$ cat src/rtl/sram_mem_ctrl_pkg.sv
// Shared definitions for the two-half-access SRAM data-memory controller.
// Holds the state encoding, the default data-space base and the half selects.
package sram_mem_ctrl_pkg;

   typedef enum logic [1:0] {
      IDLE = 2'd0,
      LO   = 2'd1,
      HI   = 2'd2,
      DONE = 2'd3
   } state_t;

   localparam int   BASE_ADDR_DEFAULT = 1024;
   localparam logic HALF_LO           = 1'b0;
   localparam logic HALF_HI           = 1'b1;

endpackage

$ cat src/rtl/sram_mem_ctrl.sv
// Memory-stage back end: moves one 32-bit word per request as two timed
// 16-bit accesses to an asynchronous SRAM and stalls the pipeline meanwhile.
module sram_mem_ctrl
   import sram_mem_ctrl_pkg::*;
#(
   parameter int BASE_ADDR   = BASE_ADDR_DEFAULT,
   parameter int WAIT_CYCLES = 2,
   parameter int SRAM_AW     = 18
) (
   input  logic               clk,
   input  logic               rst,
   input  logic               rd_en,
   input  logic               wr_en,
   input  logic [31:0]        addr,
   input  logic [31:0]        wr_data,
   output logic [31:0]        rd_data,
   output logic               ready,
   output logic [SRAM_AW-1:0] sram_addr,
   output logic [15:0]        sram_dq_out,
   output logic               sram_dq_oe,
   input  logic [15:0]        sram_dq_in,
   output logic               sram_we_n,
   output logic               sram_oe_n
);

   localparam logic [31:0] BASE_W  = 32'(BASE_ADDR);
   localparam logic [3:0]  WAIT_M1 = 4'(WAIT_CYCLES - 1);
   localparam int          WW      = SRAM_AW - 1;

   state_t             state_r, state_s;
   logic [3:0]         cnt_r, cnt_s;
   logic [WW-1:0]      word_r, word_in_s, word_s;
   logic [31:0]        wdata_r, data_s;
   logic               write_r, write_s;
   logic [15:0]        lo_half_r;
   logic               req_s, last_s;
   logic [SRAM_AW-1:0] sram_addr_s;
   logic [15:0]        dq_out_s;
   logic               dq_oe_s, we_n_s, oe_n_s;

   assign word_in_s = WW'((addr - BASE_W) >> 2);
   assign req_s     = rd_en | wr_en;
   assign last_s    = (cnt_r == 4'd0);
   // Pin values for the first half come straight from the request being accepted
   assign word_s    = (state_r == IDLE) ? word_in_s : word_r;
   assign data_s    = (state_r == IDLE) ? wr_data   : wdata_r;
   assign write_s   = (state_r == IDLE) ? wr_en     : write_r;

   // Next state, wait counter and the stall signal
   always_comb begin
      state_s = state_r;
      cnt_s   = cnt_r;
      ready   = 1'b0;
      case (state_r)
         IDLE: begin
            ready = ~req_s;
            if (req_s) begin
               state_s = LO;
               cnt_s   = WAIT_M1;
            end else begin
               state_s = IDLE;
            end
         end
         LO: begin
            if (last_s) begin
               state_s = HI;
               cnt_s   = WAIT_M1;
            end else begin
               cnt_s = cnt_r - 4'd1;
            end
         end
         HI: begin
            if (last_s) begin
               state_s = DONE;
            end else begin
               cnt_s = cnt_r - 4'd1;
            end
         end
         DONE: begin
            ready   = 1'b1;
            state_s = IDLE;
         end
         default: begin
            state_s = IDLE;
         end
      endcase
   end

   // SRAM pin values for the state being entered, registered below
   always_comb begin
      sram_addr_s = sram_addr;
      dq_out_s    = sram_dq_out;
      dq_oe_s     = 1'b0;
      we_n_s      = 1'b1;
      oe_n_s      = 1'b1;
      case (state_s)
         LO, HI: begin
            sram_addr_s = {word_s, (state_s == HI) ? HALF_HI : HALF_LO};
            if (write_s) begin
               dq_oe_s  = 1'b1;
               we_n_s   = 1'b0;
               dq_out_s = (state_s == HI) ? data_s[31:16] : data_s[15:0];
            end else begin
               oe_n_s = 1'b0;
            end
         end
         default: begin
            sram_addr_s = sram_addr;
         end
      endcase
   end

   // State, request latch, read assembly and registered SRAM pins
   always_ff @(posedge clk) begin
      if (!rst) begin
         state_r     <= IDLE;
         cnt_r       <= 4'd0;
         word_r      <= '0;
         wdata_r     <= 32'd0;
         write_r     <= 1'b0;
         lo_half_r   <= 16'd0;
         rd_data     <= 32'd0;
         sram_addr   <= '0;
         sram_dq_out <= 16'd0;
         sram_dq_oe  <= 1'b0;
         sram_we_n   <= 1'b1;
         sram_oe_n   <= 1'b1;
      end else begin
         state_r     <= state_s;
         cnt_r       <= cnt_s;
         sram_addr   <= sram_addr_s;
         sram_dq_out <= dq_out_s;
         sram_dq_oe  <= dq_oe_s;
         sram_we_n   <= we_n_s;
         sram_oe_n   <= oe_n_s;
         if (state_r == IDLE && req_s) begin
            word_r  <= word_in_s;
            wdata_r <= wr_data;
            write_r <= wr_en;
         end
         if (state_r == LO && last_s && !write_r) begin
            lo_half_r <= sram_dq_in;
         end
         if (state_r == HI && last_s && !write_r) begin
            rd_data <= {sram_dq_in, lo_half_r};
         end
      end
   end

endmodule
$ cat config.mk
export PLATFORM = asap7
export DESIGN_NAME = sram_mem_ctrl
export DESIGN_NICKNAME = d
export VERILOG_FILES = /design/src/rtl/sram_mem_ctrl_pkg.sv /design/src/rtl/sram_mem_ctrl.sv
export SDC_FILE = /design/constraint.sdc
export NUM_CORES = 1
export LEC_CHECK = 0
export CORE_MARGIN = 1
export CORE_UTILIZATION = 61
export CORNER = TC
export DETAILED_ROUTE_END_ITERATION = 16
export DONT_BUFFER_PORTS = 1
export GPL_ROUTABILITY_DRIVEN = 0
export GPL_TIMING_DRIVEN = 0
export PLACE_DENSITY_LB_ADDON = 0.15
export REMOVE_ABC_BUFFERS = 1
export SLEW_MARGIN = 20
export SYNTH_ARGS = -nofsm -noshare
export SYNTH_HDL_FRONTEND = slang
export SYNTH_SLANG_ARGS = --single-unit
$ cat constraint.sdc
# times in ps, capacitances in fF
create_clock -name clk -period 510 [get_ports clk]
set_input_delay 127.5 -clock clk [delete_from_list [all_inputs] [get_ports clk]]
set_output_delay 127.5 -clock clk [all_outputs]
set_load 3 [all_outputs]
==> After elaboration in Yosys (flattened, before gate mapping) <==
Index checks and enable logic that the tools add are counted.
{ "classes": {"addsub": 2, "eq_ne": 7, "muxes": 16, "n_bitwise": 2, "reduce_logical": 13} }
{ "op_table": {"columns": ["op", "count"], "rows": [
  ["$mux 32", 1],
  ["$sub 19x11->19 const B", 1],
  ["$mux 17", 1],
  ["$mux 16", 1],
  ["$mux 4", 3],
  ["$pmux 4 s3", 1],
  ["$pmux 2 s4", 1],
  ["$eq 2x2->1 const B", 3],
  ["$logic_and 1x1->1", 5],
  ["$mux 1", 5],
  ["$eq 2x1->1 const B", 2],
  ["$logic_not 4->1", 1],
  ["$mux 2", 2],
  ["$ne 2x2->1 const B", 2],
  ["$reduce_and 2->1", 2],
  ["$sub 4x1->4 const B", 1],
  ["$reduce_and 3->1", 1],
  ["$reduce_bool 3->1", 1],
  ["$logic_not 2->1", 1],
  ["$pmux 1 s2", 1],
  ["$reduce_or 2->1", 1],
  ["$logic_not 1->1", 1],
  ["$not 1->1", 1],
  ["$or 1x1->1", 1]
]} }
{ "totals": {"register_bits": 141, "inputBits": 84, "output_inout_bits": 70, "elab_cells": 52} }

==> Longest topological paths before layout <==
Gate-level depths: netlist (run 1).
{ "logic_depth": {"depth_word": 6, "mapped_depth": 7, "ltp_nobuf": 4} }

==> Worst setup path after synthesis (run 1) <==
No wires, ideal clock.
{ "synth_timing": {"path_type": "input port to output port", "from": "input port wr_en", "to": "output port ready", "arrival_ps": 202.0, "required_ps": 382.5, "setup_slack_ps": 180.5, "stages": 3, "path_buffers": 1, "cell_sequence": "NOR2x1 BUFx2 AO21x1"} }
{ "synth_between": {"elab_chain_len": 3} }
{ "synth_rtl": {"columns": ["element", "line", "rtl"], "rows": [
  ["start: declaration", "sram_mem_ctrl.sv:13", "input logic wr_en,"],
  ["$or 1x1->1", "sram_mem_ctrl.sv:42", "assign req_s = rd_en | wr_en;"],
  ["$not 1->1", "sram_mem_ctrl.sv:56", "ready = ~req_s;"],
  ["$pmux 1 s2", "sram_mem_ctrl.sv:54", "case (state_r)"],
  ["end: declaration", "sram_mem_ctrl.sv:17", "output logic ready,"]
]} }
No other way between the ends.

==> Worst setup path after layout (run 1) <==
{ "layout_timing": {"from": "register state_r[0]", "to": "register wdata_r[8]"} }
{ "layout_between": {"elab_chain_len": 2} }
{ "layout_rtl": {"columns": ["element", "line", "rtl"], "rows": [
  ["start: declaration", "sram_mem_ctrl.sv:30", "state_t state_r, state_s;"],
  ["start signal: assignment", "sram_mem_ctrl.sv:129", "state_r <= state_s;"],
  ["$logic_not 2->1", "sram_mem_ctrl.sv:136", "if (state_r == IDLE && req_s) begin"],
  ["$logic_and 1x1->1", "sram_mem_ctrl.sv:136", null],
  ["end signal: assignment", "sram_mem_ctrl.sv:138", "wdata_r <= wr_data;"],
  ["end: declaration", "sram_mem_ctrl.sv:33", "logic [31:0] wdata_r, data_s;"]
]} }
No other way between the ends.
A chain may end at the register's enable or synchronous reset.

==> results.json, run 1 <==
{
  "htreeDepth": 4,
  "yosys.area_share.adder_pct": 0,
  "slew_headroom_pct": 37.5,
  "finClkSkew_ps": 5.32,
  "finalSetupTns_ps": 0,
  "synth_top_area_share_pct": 41.5,
  "fp-row-count": 46,
  "grt_max_degree": 160,
  "yosys_warnings": 1,
  "netlist_instances": 764,
  "vias_per_cell": 8.28,
  "p_total_w": 0.00110,
  "worstPathArrival_ps": 555,
  "overflow": 0,
  "drive_above_1_share_pct": 36.4,
  "setup_violations": 0,
  "p_comb_share_pct": 26.7,
  "cts_buffers": 17,
  "ys_seq_area_share_pct": 41.5,
  "clkLatencyLatePin_ps": 84,
  "synth-xor-area-share_pct": 1.13,
  "yosys.area.top_type": "DFFHQNx1",
  "ys_top_cells_by_area": "DFFHQNx1 (41%), OA211x2 (14%), NAND2x1 (7.9%), INVx1 (4.4%), BUFx2 (4.0%)",
  "synth_comb_area_leader": "compound AO/OA/AOI/OAI gates",
  "wl_m2_microns": 695,
  "cts.sinks": 141,
  "fin_crit_sh_pct": 95.4,
  "clockBufferDepth": 2,
  "switching_share_pct": 30.8,
  "vias": 6918,
  "clk_pin_slew_ps": 17,
  "ys.flop_type": "DFFHQNx1",
  "ys_async_sr_fraction_pct": 0,
  "ctsHoldBuffers": 0,
  "m3_usage_pct": 21.4,
  "powerDensity_nw_per_um2": 10400,
  "hold_viol": 0,
  "area_growth_syn_to_layout_pct": 6.79,
  "p_seq_share_pct": 40.3,
  "yosys.cell_types.count": 32,
  "cts_tree": "built",
  "yosys-top-cells-count": "DFFHQNx1 (141), OA211x2 (122), INVx1 (100)",
  "ir_drop_v": 0.00361,
  "final_cells": 836,
  "grt_pass1_vias": 6344,
  "yosysMostFrequentCell": "DFFHQNx1",
  "diodes": 0,
  "clkPwrFrac_pct": 33.0,
  "crit_fanout": 39,
  "tightest_slew_ps": 200,
  "period_needed_ps": 487,
  "drt_pass1_iterations": 4,
  "clockRootBuffer": "BUFx4",
  "wl_m4_microns": 263,
  "dp_hpwl_microns": 1290,
  "m4_usage_pct": 5.32,
  "initial_utilization_pct": 62.9,
  "post_drt_wl_per_cell_microns": 2.39,
  "max_freq_mhz": 2050,
  "io_buffers": 0,
  "p_int_w": 0.000761,
  "slew_viol_final": 0,
  "busiest_layer": "M2",
  "p_switching_w": 0.000339,
  "rsz0062_at_grt": "false",
  "synthSimpleGateAreaFrac_pct": 20.6,
  "ant_nets": 0,
  "die_x_microns": 14.8,
  "synth_compound_area_share_pct": 26.8,
  "core_area_sq_um": 158,
  "criticalPathCategory": "flop to flop",
  "synth-seq-cells": 141,
  "final_nets": 815,
  "final_core_util_pct": 67.2,
  "drt-initial-drc-count": 200,
  "dieHeight_microns": 14.8,
  "grtUsageTotal_pct": 11.2,
  "m2_usage_pct": 24.6,
  "min_path_type": "input pin to flop",
  "outcome": "finished clean",
  "required_ps": 578,
  "syn_area_sq_um": 99.2,
  "grt_pass1_wl_microns": 3110,
  "fill_cells": 745,
  "drv_cap": 0,
  "ioPinCount": 154,
  "remaining_drc_errors": 0,
  "startpoint_type": "flop",
  "dpl.cell_count": 802,
  "timing.hold.ws_ps": 57.0,
  "p_leak_nw": 92.7,
  "syn-mean-instance-area_sq_um": 0.130,
  "wl_microns": 2000,
  "cp-end-kind": "flop",
  "dieArea_sq_um": 218,
  "wl_m3_microns": 921
}
==> critical path, cell delays in order, from the launching register on <==
cell	delay (ps)
DFFHQNx2	131
NAND2x2	52
BUFx6f	40
OR2x2	50
BUFx16f	38
INVx1	82
OA211x2	52
==> kinds of logic (layout without fill, tap and decap cells) <==
logic type	count (synthesis)	count (layout)
compound gates	223	223
xor+xnor	7	7
buf+inv	170	150
flops	141	141
simple gates	223	223
==> metal layers <==
layer / vias to the layer above / part of all wire (%)
M7: - / 0
M4: 95 / 13
M5: 0 / 6.0
M6: 0 / 0
M1: 2605 / -
M2: 3697 / 35
M3: 521 / 46
==> power by group through the flow <==
stage / Combinational (W) / Clock, W / Sequential (W)
after floorplan: 0.000244 / 0 / 0.000451
after global placement: 0.000275 / 0 / 0.000455
after detailed placement: 0.000289 / 0 / 0.000456
after CTS: 0.000290 / 0.000365 / 0.000446
after global routing: 0.000307 / 0.000376 / 0.000446
final: 0.000294 / 0.000363 / 0.000444
==> through the flow <==
stage / area, sq um / setup WS, ps
2_1_floorplan: 93.7 / -169
3_3_place_gp: 96.3 / -359
3_5_place_dp: 99.2 / -14.9
4_1_cts: 106 / 12.3
5_1_grt: 106 / 17.6
6_report: 106 / 23.3
==> final timing paths <==
| kind | to | startpoint | slack, ps | cells after the start |
|---|---|---|---|---|
| max | wdata_r[8] | state_r[0] | 23 | 6 |
| max reg2reg | wdata_r[8] | state_r[0] | 23 | 6 |
| min | sram_dq_out[14] | rst | 57 | 1 |
| min reg2reg | word_r[15] | word_r[15] | 67 | 2 |
==> cell usage in the layout, fill, tap and decap left out, drive strengths merged, types with 5 or more instances in the layout <==
master  count
INV       109
AOI221     16
AND3       26
AO32       19
OR3        28
OR4        13
AO21       16
DFFHQN    141
OR2        31
AND2       15
OA211     122
XNOR2       5
AND4        9
NAND2      90
OA21       37
BUF        39
==> sequential cells by signal, indices dropped and copies added (netlist names), 2 cells and up <==
| register | count |
|---|---|
| rd_data | 32 |
| cnt_r | 4 |
| wdata_r | 32 |
| lo_half_r | 16 |
| sram_dq_out | 16 |
| state_r | 2 |
| word_r | 17 |
| sram_addr | 18 |
==> layout make-up <==
| class | instances | area [sq um] | area share (%) |
|---|---|---|---|
| multi-input combinational | 453 | 48.2 | 45.5 |
| sequential | 141 | 41.1 | 38.8 |
| clock buffer | 21 | 4.88 | 4.61 |
| inverter | 100 | 4.40 | 4.16 |
| timing repair buffer | 18 | 3.09 | 2.92 |
| tap | 92 | 2.68 | 2.53 |
| clock inverter | 11 | 1.49 | 1.40 |
==> what timing repair did <==
action | CTS | global route
setup buffers | 0 | 0
endpoints found under the setup margin | 31 | 0
gates resized for setup | 2 | 0
No activity file was read; power rests on OpenSTA's default activity.
==> run 2: changes to the inputs <==
==> constraint.sdc (replaced) <==
# times in ps, capacitances in fF
create_clock -name clk -period 490 [get_ports clk]
set_input_delay 122.5 -clock clk [delete_from_list [all_inputs] [get_ports clk]]
set_output_delay 122.5 -clock clk [all_outputs]
set_load 3 [all_outputs]
==> run 2 against run 1 <==
Net effect:
- global-route usage unchanged
- via count decreased by 0.85%
- non-clock buffer count decreased by 2
==> results.json, run 2 (same netlist as run 1, synthesis figures left out) <==
{
  "drive_above_1_share_pct": 36.5,
  "wl_m3_microns": 924,
  "ant_nets": 0,
  "drv_cap": 0,
  "clk_pin_slew_ps": 17,
  "multiInputGateArea_sq_um": 48.2,
  "ff2ff_path_depth": 6,
  "grtUsageTotal_pct": 11.2,
  "wl_m4_microns": 266,
  "final_common_cell": "DFFHQNx1",
  "ctsHoldBuffers": 0,
  "dp_hpwl_microns": 1290,
  "vias": 6859,
  "drt_pass1_iterations": 4,
  "crit_fanout": 39,
  "regArea_sq_um": 41.2,
  "slew_viol_final": 0,
  "fp-row-count": 46,
  "required_ps": 565,
  "grt_max_degree": 160,
  "outcome": "finished clean",
  "fill_cells": 741,
  "wl_m2_microns": 685,
  "die_x_microns": 14.8,
  "worstPathArrival_ps": 547,
  "final_cell_mix": "DFFHQNx1 (139), OA211x2 (122), INVx1 (98)",
  "dieArea_sq_um": 218,
  "tightest_slew_ps": 159,
  "ioPinCount": 154,
  "clockBufferDepth": 2,
  "slew_headroom_pct": 50.3,
  "final_nets": 813,
  "remaining_drc_errors": 0,
  "period_needed_ps": 472,
  "ir_drop_v": 0.00389,
  "post_drt_wl_per_cell_microns": 2.40,
  "core_area_sq_um": 158,
  "cts_tree": "built",
  "diodes": 0,
  "max_freq_mhz": 2120,
  "fin_area_sq_um": 106,
  "min_path_type": "input pin to flop",
  "htreeDepth": 4,
  "fin_crit_sh_pct": 96.3,
  "initial_utilization_pct": 62.9,
  "cts.sinks": 141,
  "clockRootBuffer": "BUFx4",
  "wl_microns": 2000,
  "placed_area_sq_um": 99.2,
  "finClkSkew_ps": 5.62,
  "dieHeight_microns": 14.8,
  "area_growth_syn_to_layout_pct": 6.54,
  "startpoint_type": "flop",
  "overflow": 0,
  "reg_top3": "rd_data: 32 flops, wdata_r: 32 flops, sram_addr: 18 flops",
  "setup_violations": 0,
  "postCtsSetupBuffers": 0,
  "hold_viol": 0,
  "grt_pass1_wl_microns": 3110,
  "grt_pass1_vias": 6344,
  "rsz0062_at_grt": "false",
  "criticalPathCategory": "flop to flop",
  "drt-initial-drc-count": 220,
  "clkLatencyLatePin_ps": 84,
  "finalSetupTns_ps": 0,
  "cts_buffers": 17,
  "io_buffers": 0,
  "p_leak_nw": 92.2,
  "powerDensity_nw_per_um2": 10800,
  "whs_path_depth": 2,
  "vias_per_cell": 8.22,
  "cp-end-kind": "flop"
}
run 2: area by class of cell:
type / count / share of cell area (%)
timing repair buffer: 16 / 2.65
multi-input combinational: 453 / 45.7
sequential: 141 / 39.0
tap: 92 / 2.54
clock buffer: 21 / 4.62
inverter: 100 / 4.17
clock inverter: 11 / 1.41
run 2: final timing paths:
check / from / endpoint / slack (ps)
setup / recovery: state_r[0] / wdata_r[12] / 18
hold / removal: rd_en / write_r / 53
setup reg to reg: state_r[0] / wdata_r[12] / 18
hold reg to reg: word_r[15] / word_r[15] / 67
run 2: critical path, cell delays in order (launching register included):
cell and delay, ps:
DFFHQNx3 124, NAND2x2 58, BUFx6f 37, OR2x2 51
BUFx16f 37, INVx1 69, OA211x2 60
run 2: what timing repair did:
action,in CTS,in global routing
pin swaps,0,0
setup endpoints to repair,33,5
hold endpoints to repair,0,0
resized for setup,3,2
cloned,0,0
run 2: power breakdown:
part | switching (W) | internal [W]
Combinational | 0.000163 | 0.000139
Sequential | 0.0000366 | 0.000428
Clock | 0.000153 | 0.000225
run 2: layer usage:
metal / global-route usage (%) / part of all wire [%] / vias up
M4: 5.32 / 13 / 96
M6: 0 / 0 / 0
M2: 24.6 / 34 / 3666
M3: 21.4 / 46 / 496
M1: - / - / 2601
M5: 3.84 / 6.1 / 0
M7: 0 / 0 / -
run 2: through the flow:
stage          hold WS (ps)  power [W]  cells  utilization (%)  setup WS [ps]
6_report               52.7    0.00114    834             67.0           18.3
5_1_grt                46.6    0.00117    834             67.0           14.9
4_1_cts                50.4    0.00115    834             67.0           15.6
3_5_place_dp           66.7   0.000776    802             62.9          -34.9
3_3_place_gp           66.0   0.000759    786             61.1           -379
2_1_floorplan          64.1   0.000724    694                -           -189
